[config.mk]
export PLATFORM = asap7
export DESIGN_NAME = clk_gen_param
export DESIGN_NICKNAME = d
export VERILOG_FILES = /design/src/rtl/clk_gen_param.sv
export SDC_FILE = /design/constraint.sdc
export NUM_CORES = 1
export LEC_CHECK = 0
export ABC_AREA = 1
export BUFFER_PORTS_ARGS = -buffer_cell BUFx2_ASAP7_75t_R
export CAP_MARGIN = 15
export CORE_MARGIN = 1
export CORE_UTILIZATION = 34
export CORNER = BC
export CTS_CLUSTER_SIZE = 12
export DETAILED_ROUTE_END_ITERATION = 10
export GPL_TIMING_DRIVEN = 0
export MAX_ROUTING_LAYER = M5
export PLACE_DENSITY_LB_ADDON = 0.2
export SYNTH_ARGS = -nofsm -noshare
export SYNTH_HDL_FRONTEND = slang
export SYNTH_SLANG_ARGS = --single-unit
[constraint.sdc]
# times in ps, capacitances in fF
create_clock -name clk_32f -period 640 [get_ports clk_32f]
set_clock_uncertainty 20 [all_clocks]
set_input_delay 0 -clock clk_32f [delete_from_list [all_inputs] [get_ports clk_32f]]
set_output_delay 0 -clock clk_32f [all_outputs]
set_load 0.5 [all_outputs]
[src/rtl/clk_gen_param.sv]
// Power-of-two clock divider tree with rate strobes, a glitch-free selectable
// output clock, and a synchronous realign input that drives a lock indicator.
module clk_gen_param #(
  parameter int DIV_STAGES = 5,
  parameter int SEL_W      = 3
) (
  input  logic                  clk_32f,
  input  logic                  reset,
  input  logic                  clear,
  input  logic [SEL_W-1:0]      sel,
  output logic [DIV_STAGES-1:0] clk_div,
  output logic [DIV_STAGES-1:0] stb,
  output logic                  clk_out,
  output logic [SEL_W-1:0]      sel_active,
  output logic                  locked
);

  localparam int SRC_N = 1 << SEL_W;
  localparam logic [SEL_W-1:0] SEL_RST = SEL_W'(DIV_STAGES - 1);

  logic [DIV_STAGES-1:0] cnt_q, cnt_d, cnt_next;
  logic [DIV_STAGES-1:0] div_q, div_d;
  logic [DIV_STAGES-1:0] stb_q, stb_d;
  logic [SEL_W-1:0]      sel_q, sel_d;
  logic                  out_q, out_d;
  logic                  lock_q, lock_d;
  logic                  wrap;
  logic [SRC_N-1:0]      src;

  // Sources beyond the last stage stay zero, so an out-of-range select gates
  // clk_out off without a separate compare.
  always_comb begin
    cnt_next = cnt_q + DIV_STAGES'(1);
    wrap     = (cnt_next == '0);
    sel_d    = sel_q;
    if (clear || wrap) sel_d = sel;
    src                   = '0;
    src[DIV_STAGES-1:0]   = cnt_next;
    cnt_d  = cnt_next;
    div_d  = cnt_next;
    stb_d  = ~cnt_q & cnt_next;
    out_d  = src[sel_d];
    lock_d = lock_q | wrap;
    if (clear) begin
      cnt_d  = '0;
      div_d  = '0;
      stb_d  = '0;
      out_d  = 1'b0;
      lock_d = 1'b0;
    end
  end

  // Select only moves at the wrap, when every divided clock is low, so the
  // new source always starts a fresh full half-period.
  always_ff @(posedge clk_32f or negedge reset) begin
    if (!reset) begin
      cnt_q  <= '0;
      div_q  <= '0;
      stb_q  <= '0;
      sel_q  <= SEL_RST;
      out_q  <= 1'b0;
      lock_q <= 1'b0;
    end else begin
      cnt_q  <= cnt_d;
      div_q  <= div_d;
      stb_q  <= stb_d;
      sel_q  <= sel_d;
      out_q  <= out_d;
      lock_q <= lock_d;
    end
  end

  assign clk_div    = div_q;
  assign stb        = stb_q;
  assign clk_out    = out_q;
  assign sel_active = sel_q;
  assign locked     = lock_q;

endmodule

# == Yosys cells after proc, flatten, opt, wreduce, memory -nomap -nowiden ==
# Index checks and enable logic that the tools add are counted.
# word_totals
ramBits,0
latchBits,0
mem_count,0
inputBits,6
elab_cells,19
regBits,15
romBits,0
# op_classes
div,0
n_shift,0
add_sub_neg,1
magnitude_cmp,1
n_eq_ne,0
n_bitwise,3
n_mux,7
mul,0
n_reduce_logical,2
# op_table
op,n
$mux 5,2
$add 5x1->5 const B,1
$and 5x5->5,1
$logic_not 5->1,1
$not 5->5,1
$lt 3x4->1 const B,1
$bmux 1 s3,1
$mux 1,3
$mux 3,1
$logic_or 1x1->1,1
$or 1x1->1,1

# == Longest topological paths before layout ==
# Gate-level depths: netlist (run 1).
# logic_depth
depth_word,7
depth_mapped,9

# == Least setup slack after synthesis (run 1) ==
# OpenSTA, ideal clock, no wires.
# synth_timing
kind,register to register
start,register stb[0] (netlist name)
end,register out_q (netlist: clk_out)
setup_ps,15.0
t_arrival_ps,175.2
slack_ps,429.8
path_stages_with_launch,9
path_cell_list,DFFASRHQNx1 NOR2x2 NAND2x2 OAI21x1 NAND2x1 AOI21x1 OAI21x1 NAND2x1 AOI21x1
# synth_lines
element,line,text
end signal: assignment,68,out_q <= out_d;
end: declaration,25,"logic out_q, out_d;"

==> results of run 1 <==
-- layer usage --
layer | up-vias | wire (um) | share of wire (%)
M7 | - | 0 | 0
M6 | 0 | 0 | 0
M5 | 0 | 9 | 4.7
M4 | 15 | 16 | 8.4
M3 | 41 | 96 | 51
M2 | 421 | 67 | 35
M1 | 328 | - | -
-- power groups by stage --
stage | clock network, mW | logic (mW) | registers, mW
global placement | 0 | 0.0157 | 0.0253
CTS | 0.0166 | 0.0184 | 0.0248
detailed placement | 0 | 0.0158 | 0.0254
global route | 0.0175 | 0.0193 | 0.0248
floorplan | 0 | 0.0115 | 0.0252
finish | 0.0163 | 0.0183 | 0.0247
-- path summary, 6_finish.rpt --
kind | start | endpoint | slack [ps] | depth (start not counted)
min reg2reg | clk_div[2]$_DFF_PN0_ | stb[2]$_DFF_PN0_ | 26 | 1
max | stb[0]$_DFF_PN0_ | clk_out$_DFF_PN0_ | 407 | 9
min | clear | stb[0]$_DFF_PN0_ | 4 | 6
min in group asynchronous | reset | stb[1]$_DFF_PN0_ | 9 | 6
max in group asynchronous | reset | sel_active[2]$_DFF_PN1_ | 562 | 6
max reg2reg | stb[0]$_DFF_PN0_ | clk_out$_DFF_PN0_ | 407 | 9
-- layout make-up --
class,count,area (um2)
clock buffers,3,0.219
well taps,42,1.22
inverters,19,0.860
repair buffers,40,2.92
flip-flops and latches,14,5.31
plain buffers,2,0.219
fillers,195,16.2
tie cells,14,0.612
multi-input cells,41,4.91
-- flip-flops by register name (all words and copies together), names as in the netlist --
name,flops
stb,5
locked,1
clk_div,4
sel_active,3
clk_out,1
-- stage by stage --
step           hold WS (ps)  utilization, %  setup slack, ps  power (mW)  instances
2_1_floorplan         -45.8               -              430      0.0367         90
3_3_place_gp          -14.9            45.0              419      0.0410        152
3_5_place_dp          -14.9            45.0              418      0.0412        152
4_1_cts                2.64            50.1              406      0.0598        175
5_1_grt                2.92            50.1              400      0.0616        175
6_report               3.83            50.1              407      0.0593        175
-- cell families after synthesis --
| group | after synthesis | share of synthesized area, % |
|---|---|---|
| buffers and inverters | 21 | 9.51 |
| AOI/OAI and AO/OA | 13 | 13.4 |
| and+or+nand+nor | 24 | 24.3 |
| other | 1 | 0.386 |
| DFF | 14 | 46.8 |
| xor gates and xnor gates | 4 | 5.66 |
-- placed cells by master (no fill, tap or decap) --
cell and n:
NOR2x1 2, AND2x2 5, DFFASRHQNx1 14, OAI21x1 5
AND4x2 1, INVx3 1, BUFx6f 1, NAND2x1 3
NAND3x1 3, TIEHIx1 14, AOI21x1 8, NAND2x2 3
BUFx2 44, NOR2x2 4, INVx1 18, XOR2x2 4
AND3x1 3
-- tightest hold or removal path: stages --
cell and delay, ps:
BUFx2 10, BUFx2 11, BUFx2 11, BUFx2 12, BUFx2 14, NOR2x1 8
==> out/results.ini, run 1 <==
[drt]
drtIter0Drc=3
vias=805
first_pass_iters=2
routed_wl_um=190
drcViolationCount=0
avgRoutedWirePerCell_um=1.09
vias_per_cell=4.60
antenna_left=0

[worst_setup_path]
cp_common_cell=NAND2x2
crit_path_max_fanout=6
endpoint_kind=flip-flop
max_stage_delay_ps=58
cp-start-kind=flip-flop
cpMaxStageDelayCell=DFFASRHQNx1
arrival_ps=231
cpLargestDelayFamily=simple AND/OR/NAND/NOR gates
required_ps=637
crit_buf_inv=1
critPathKind=reg -> reg
path_cells=NOR2x2 > NAND2x2 > OAI21x1 > NAND2x2 > BUFx2 > NAND2x2 > OAI21x1 > NAND2x1 > AOI21x1

[synthesis]
synth_cell_types=17
netlist_area_um2=11.3
synth_ff_type=DFFASRHQNx1
ys_top_cells_by_area=DFFASRHQNx1 47%, AOI21x1 8.2%, INVx1 6.9%, XOR2x2 5.7%, NOR2x2 5.1%
synthArstFlopShare_pct=100
syn_avg_cell_area_um2=0.147
synthTopCellsByCount=18 x INVx1, 14 x DFFASRHQNx1, 8 x AOI21x1
ys_seq_area_share_pct=46.8
synth-seq-cells=14
synth_top_area_share_pct=46.8
synthCells=77
yosys.area.top_type=DFFASRHQNx1
yosysMostFrequentCell=INVx1
synth_warnings=1

[timing]
rsz0062_at_grt=false
period_needed_ps=233
hold_viol=0
drv_slew=0
tightest_slew_ps=63.9
slew_headroom_pct=80.0
setup_viol=0
fin_setup_tns_ps=0
fmax_mhz=4280
fin_crit_sh_pct=36.5

[hold_path]
hold_path_class=in -> reg

[clock_network]
cts-root-buf=BUFx2
cts_tree=done
cts_resized=0
cts_hold_buf=20
worstSkewPairLatency_ps=30
htree_levels=1
cts.sinks=14
cts_buffers=3
cts_max_path_buffers=2
cts_setup_buffers=0
clkTransAtPathRegs_ps=17

[grt]
grt_overflow=0
top_usage_layer=M3
globalRoutem2Util_pct=8.39
grt_pass1_vias=839
grt_max_degree=15
use_m4_pct=1.61
grtUsageTotal_pct=5.68
m3_usage_pct=9.43
grt_pass1_wl_um=337

[floorplanning]
core_um2=32.5
dieHeight_um=7.78
num_rows=21
die_area_um2=60.5
initial_core_util_pct=34.9
boundaryPins=21
die_x_um=7.78

[finish]
syn_to_final_growth_pct=43.4
final_area_um2=16.3
diodes=0
layout.nets=141
drive_gt1_share_pct=47.4

[placed_design]
portBuffers=20
placed_area_um2=14.6
dp_hpwl_um=146
gp_congestion=0.521

[power]
power_frac_comb_pct=30.8
cellPowerDensity_nw_per_um2=3650
irDropWorstVdd_uv=1510
p_leak_nw=7.38
clkPwrFrac_pct=27.5
switchingPower_mw=0.0211
seqPwrFrac_pct=41.7
switching_share_pct=35.6
p_int_mw=0.0382

[job]
max_cap_violations=0

[status]
status=finished, final reports clean

No activity file was read; power rests on OpenSTA's default activity.
==> run 2: changes to the inputs <==
==> constraint.sdc (replaced) <==
# times in ps, capacitances in fF
create_clock -name clk_32f -period 230 [get_ports clk_32f]
set_clock_uncertainty 20 [all_clocks]
set_input_delay 0 -clock clk_32f [delete_from_list [all_inputs] [get_ports clk_32f]]
set_output_delay 0 -clock clk_32f [all_outputs]
set_load 0.5 [all_outputs]
==> run 2 against run 1 <==
  * Critical path depth is 1 lower
  * Final cell count rose by 0.57%
  * Via count grew 0.25%
  * Sequential power grew to 2.8 times the previous value
  * Sequential share of layout area is 0.17 points lower
  * Die area unchanged
  * Utilization rose by 0.27 points
  * Clock-buffer cell count stayed put
  * Maximum frequency up 5.9%
  * First-iteration DRC count is the same
  * Wire length unchanged
==> out/results.ini, run 2 (synthesis results as in run 1) <==
[timing]
period_needed_ps=220  ; was 233 ps
setup_viol=0  ; unchanged
tightest_slew_ps=63.8  ; was 63.9 ps
hold_viol=0  ; unchanged
fin_crit_sh_pct=95.8  ; was 36.5%
slew_headroom_pct=80.1  ; was 80.0%
finalWorstSetupSlack_ps=9.61  ; was 407 ps
fin_setup_tns_ps=0  ; unchanged
drv_slew=0  ; unchanged
fmax_mhz=4540  ; was 4280 MHz
rsz0062_at_grt=false  ; unchanged
holdWs_ps=3.77  ; was 3.83 ps

[placed_design]
gp_congestion=0.521  ; unchanged
placed_area_um2=14.6  ; unchanged
pre_cts_slack_ps=7.53  ; was 418 ps
place_inst=152  ; unchanged
dp_hpwl_um=146  ; unchanged
portBuffers=20  ; unchanged

[drt]
drcViolationCount=0  ; unchanged
avgRoutedWirePerCell_um=1.08  ; was 1.09 um
vias_per_cell=4.59  ; was 4.60
first_pass_iters=2  ; unchanged
routed_wl_um=190  ; unchanged
vias=807  ; was 805
antenna_left=0  ; unchanged
drtIter0Drc=3  ; unchanged

[floorplanning]
initial_core_util_pct=34.9  ; unchanged
num_rows=21  ; unchanged
die_x_um=7.78  ; unchanged
boundaryPins=21  ; unchanged
core_um2=32.5  ; unchanged
dieHeight_um=7.78  ; unchanged
die_area_um2=60.5  ; unchanged

[grt]
grt_pass1_vias=840  ; was 839
top_usage_layer=M3  ; unchanged
grt_pass1_wl_um=338  ; was 337 um
grt_overflow=0  ; unchanged
use_m4_pct=1.61  ; unchanged
m3_usage_pct=9.48  ; was 9.43%
globalRoutem2Util_pct=8.39  ; unchanged
grtUsageTotal_pct=5.70  ; was 5.68%
grt_max_degree=15  ; unchanged

[finish]
syn_to_final_growth_pct=44.2  ; was 43.4%
layout.nets=142  ; was 141
diodes=0  ; unchanged
final_area_um2=16.4  ; was 16.3 um2
largest_reg_flops=5  ; unchanged
final.fill_count=196  ; was 195
layout_commonest_cell=BUFx2  ; unchanged
mostFrequentLayoutCells=44 x BUFx2, 18 x INVx1, 14 x DFFASRHQNx1, 14 x TIEHIx1, 8 x AOI21x1  ; unchanged
finalNonFillerCells=176  ; was 175
drive_gt1_share_pct=47.8  ; was 47.4%

[worst_setup_path]
reg2reg_from=stb[0]$_DFF_PN0_  ; unchanged
crit_path_start=stb[0]$_DFF_PN0_  ; unchanged
critPathKind=reg -> reg  ; unchanged
required_ps=227  ; was 637 ps
reg2reg_slack_ps=10  ; was 407 ps
crit_path_max_fanout=6  ; unchanged
endpoint_kind=flip-flop  ; unchanged
regToRegEndpoint=clk_out$_DFF_PN0_  ; unchanged
arrival_ps=218  ; was 231 ps
cp-start-kind=flip-flop  ; unchanged
rr_worst_depth=8  ; was 9

[clock_network]
htree_levels=1  ; unchanged
cts_tree=done  ; unchanged
clkTransAtPathRegs_ps=17  ; about the same
cts.sinks=14  ; unchanged
cts-root-buf=BUFx2  ; unchanged
worstSkewPairLatency_ps=30  ; about the same
cts_buffers=3  ; unchanged
cts_max_path_buffers=2  ; unchanged

[power]
power_frac_comb_pct=31.3  ; was 30.8%
p_leak_nw=7.44  ; was 7.38 nW
seqPwrFrac_pct=41.4  ; was 41.7%
irDropWorstVdd_uv=4220  ; was 1510 uV
clkPwrFrac_pct=27.4  ; was 27.5%
p_int_mw=0.107  ; was 0.0382 mW
cellPowerDensity_nw_per_um2=10200  ; was 3650 nW/um2
switchingPower_mw=0.0590  ; was 0.0211 mW
switching_share_pct=35.5  ; was 35.6%

[hold_path]
hold_path_startpoint=clear  ; unchanged
hold_path_class=in -> reg  ; unchanged
whs_endpoint=stb[0]$_DFF_PN0_  ; unchanged
hold_depth=6  ; unchanged

[status]
status=finished, final reports clean  ; unchanged

[job]
max_cap_violations=0  ; unchanged

## run 2: how the worst max path moves through the flow
stage,endpoint,depth (start not counted)
detailed placement,clk_out$_DFF_PN0_,8
global placement,clk_out$_DFF_PN0_,8
floorplan,clk_out$_DFF_PN0_,8
CTS,clk_out$_DFF_PN0_,8
finish,clk_out$_DFF_PN0_,8
global route,clk_out$_DFF_PN0_,8
## run 2: power groups by stage
stage	logic, mW	clock network [mW]	registers, mW
2_1_floorplan	0.0320	0	0.0702
3_3_place_gp	0.0438	0	0.0704
3_5_place_dp	0.0440	0	0.0706
4_1_cts	0.0516	0.0462	0.0689
5_1_grt	0.0549	0.0486	0.0689
6_report	0.0519	0.0455	0.0687
## run 2: final cells by class
type / count / area [um2] / area share [%]
multi-input combinational: 41 / 4.91 / 30.0
sequential: 14 / 5.31 / 32.4
tie: 14 / 0.612 / 3.74
clock buffer: 3 / 0.219 / 1.34
timing repair buffer: 41 / 3.00 / 18.4
buffer: 2 / 0.219 / 1.34
inverter: 19 / 0.860 / 5.26
tap: 42 / 1.22 / 7.49
## run 2: per-layer routing
| metal | wire [um] | up-vias |
|---|---|---|
| M1 | - | 330 |
| M2 | 67 | 422 |
| M3 | 97 | 40 |
| M4 | 16 | 15 |
| M5 | 9 | 0 |
| M6 | 0 | 0 |
| M7 | 0 | - |
## run 2: stage by stage
step | util, % | power (mW)
after floorplan | - | 0.102
after global placement | 45.0 | 0.114
after detailed placement | 45.0 | 0.115
after CTS | 50.1 | 0.167
after global routing | 50.4 | 0.172
final | 50.4 | 0.166
## run 2: critical path, stage by stage (launching register included)
cell         delay, ps
DFFASRHQNx1         56
NOR2x2              23
NAND2x2             15
OAI21x1             26
NAND2x1             24
AOI21x1             13
OAI21x1             12
NAND2x1              8
AOI21x1              9
## run 2: timing repair
action,CTS,global route
gates resized for setup,0,0
setup buffers,0,1
hold endpoints to repair,28,0
endpoints found under the setup margin,0,1
hold buffers,20,0
==> run 3: changes to the inputs <==
==> constraint.sdc (replaced) <==
# times in ps, capacitances in fF
create_clock -name clk_32f -period 216 [get_ports clk_32f]
set_clock_uncertainty 20 [all_clocks]
set_input_delay 0 -clock clk_32f [delete_from_list [all_inputs] [get_ports clk_32f]]
set_output_delay 0 -clock clk_32f [all_outputs]
set_load 0.5 [all_outputs]
==> run 3 against run 2 <==
  * Wire length increased by 1.1%
  * Setup slack got worse by 0.77 ps
  * Register-to-register slack about the same
  * Clock power increased by 6.6%
  * Combinational power increased by 13%
  * Hold slack got worse by 0.24 ps
  * First-iteration DRC count increased by 33%
==> out/results.ini, run 3 (synthesis results as in run 1) <==
[floorplanning]
die_x_um=7.78  ; unchanged
initial_core_util_pct=34.9  ; unchanged
boundaryPins=21  ; unchanged
dieHeight_um=7.78  ; unchanged
die_area_um2=60.5  ; unchanged
core_um2=32.5  ; unchanged
num_rows=21  ; unchanged

[hold_path]
hold_path_class=in -> reg  ; unchanged
hold_path_startpoint=sel[0]  ; was clear
hold_depth=8  ; was 6
whs_endpoint=clk_out$_DFF_PN0_  ; was stb[0]$_DFF_PN0_

[placed_design]
dp_hpwl_um=146  ; unchanged
gp_congestion=0.521  ; unchanged
portBuffers=20  ; unchanged

[finish]
diodes=0  ; unchanged
largest_reg_flops=5  ; unchanged
syn_to_final_growth_pct=46.5  ; was 44.2%
layout_commonest_cell=BUFx2  ; unchanged
mostFrequentLayoutCells=44 x BUFx2, 18 x INVx1, 14 x DFFASRHQNx1, 14 x TIEHIx1, 8 x AOI21x1  ; unchanged
layout.nets=145  ; was 142
drive_gt1_share_pct=48.9  ; was 47.8%

[worst_setup_path]
arrival_ps=205  ; was 218 ps
required_ps=214  ; was 227 ps
regToRegEndpoint=clk_out$_DFF_PN0_  ; unchanged
path_cells=NOR2x2 > NAND2x2 > OAI21x1 > NAND2x1 > AOI21x1 > OAI21x1 > NAND2x1 > AOI21x1  ; unchanged
endpoint_kind=flip-flop  ; unchanged
critPathKind=reg -> reg  ; unchanged
cpMaxStageDelayCell=DFFASRHQNx1  ; unchanged
rr_worst_depth=8  ; unchanged
cp-start-kind=flip-flop  ; unchanged
reg2reg_slack_ps=9  ; was 10 ps
max_stage_delay_ps=51  ; was 56 ps
crit_path_start=stb[0]$_DFF_PN0_  ; unchanged
reg2reg_from=stb[0]$_DFF_PN0_  ; unchanged
crit_path_max_fanout=6  ; unchanged

[power]
p_int_mw=0.116  ; was 0.107 mW
power.total_mw=0.180  ; was 0.166 mW
clkPwrFrac_pct=27.0  ; was 27.4%
seqPwrFrac_pct=40.3  ; was 41.4%
p_leak_nw=7.68  ; was 7.44 nW
cellPowerDensity_nw_per_um2=10800  ; was 10200 nW/um2
switching_share_pct=35.3  ; was 35.5%
switchingPower_mw=0.0635  ; was 0.0590 mW
power_frac_comb_pct=32.7  ; was 31.3%
irDropWorstVdd_uv=4520  ; was 4220 uV

[timing]
period_needed_ps=207  ; was 220 ps
tightest_slew_ps=51.3  ; was 63.8 ps
drv_slew=0  ; unchanged
fin_crit_sh_pct=95.9  ; was 95.8%
setup_viol=0  ; unchanged
slew_headroom_pct=84.0  ; was 80.1%
rsz0062_at_grt=false  ; unchanged
hold_viol=0  ; unchanged
fmax_mhz=4830  ; was 4540 MHz
fin_setup_tns_ps=0  ; unchanged

[clock_network]
cts-root-buf=BUFx2  ; unchanged
cts_tree=done  ; unchanged
htree_levels=1  ; unchanged
clkTransAtPathRegs_ps=18  ; was 17 ps
cts.sinks=14  ; unchanged
cts_max_path_buffers=2  ; unchanged
worstSkewPairLatency_ps=30  ; about the same
cts_buffers=3  ; unchanged

[drt]
routed_wl_um=192  ; was 190 um
drcViolationCount=0  ; unchanged
vias=817  ; was 807
drtIter0Drc=4  ; was 3
vias_per_cell=4.56  ; was 4.59
first_pass_iters=2  ; unchanged
avgRoutedWirePerCell_um=1.07  ; was 1.08 um
antenna_left=0  ; unchanged

[grt]
grt_pass1_vias=858  ; was 840
grt_max_degree=15  ; unchanged
grt_overflow=0  ; unchanged
grtUsageTotal_pct=5.68  ; was 5.70%
grt_pass1_wl_um=340  ; was 338 um

[job]
max_cap_violations=0  ; unchanged

[status]
status=finished, final reports clean  ; unchanged

-- run 3: cell types whose count changed in the layout (fill, tap and decap cells not counted) --
cell / delta
BUFx3: +3
-- run 3: timing repair --
item	4_1_cts	5_1_grt
pin swaps	0	3
hold buffers	20	0
setup endpoints to repair	1	1
setup buffers	2	2
hold endpoints to repair	28	0
gates resized for setup	0	0
-- run 3: per-stage QoR --
stage	area (um2)	setup WS [ps]	util, %	hold WS [ps]	instances
final	16.6	8.84	51.2	3.54	179
after global routing	16.6	0.178	51.2	2.93	179
after CTS	16.4	3.66	50.7	2.64	177
after detailed placement	14.6	-6.47	45.0	-14.9	152
after global placement	14.6	-4.66	45.0	-14.9	152
after floorplan	11.9	5.83	-	-45.8	90
-- run 3: power groups by stage --
stage | Sequential, mW | Combinational [mW] | Clock, mW
floorplan | 0.0748 | 0.0340 | 0
global placement | 0.0750 | 0.0466 | 0
detailed placement | 0.0751 | 0.0469 | 0
CTS | 0.0723 | 0.0581 | 0.0492
global route | 0.0725 | 0.0621 | 0.0518
finish | 0.0723 | 0.0588 | 0.0485
-- run 3: critical path, delay by kind of cell, from the launching register on --
kind,cells,cell delay [ps]
flops,1,51
simple gates,4,67
compound gates,4,55
-- run 3: worst max path at each step --
| stage | endpoint | slack [ps] | cells after the start |
|---|---|---|---|
| 2_1_floorplan | clk_out$_DFF_PN0_ | 6 | 8 |
| 3_5_place_dp | clk_out$_DFF_PN0_ | -6 | 8 |
| 3_3_place_gp | clk_out$_DFF_PN0_ | -5 | 8 |
| 5_1_grt | clk_out$_DFF_PN0_ | 0.2 | 8 |
| 4_1_cts | clk_out$_DFF_PN0_ | 4 | 8 |
| 6_report | clk_out$_DFF_PN0_ | 9 | 8 |
-- run 3: layer usage --
layer | global-route usage [%] | share of wire [%] | vias up | wire, um
M4 | 1.61 | 8.3 | 15 | 16
M5 | 1.74 | 5.2 | 0 | 10
M1 | - | - | 336 | -
M3 | 9.43 | 50 | 41 | 96
M2 | 8.39 | 36 | 425 | 69
M6 | - | 0 | 0 | 0
M7 | - | 0 | - | 0
-- run 3: final cells by class --
cell class              instances  area [um2]
fillers                       194        15.8
flip-flops and latches         14        5.31
multi-input cells              41        4.91
repair buffers                 44        3.27
well taps                      42        1.22
inverters                      19       0.860
tie cells                      14       0.612
clock buffers                   3       0.219
plain buffers                   2       0.219
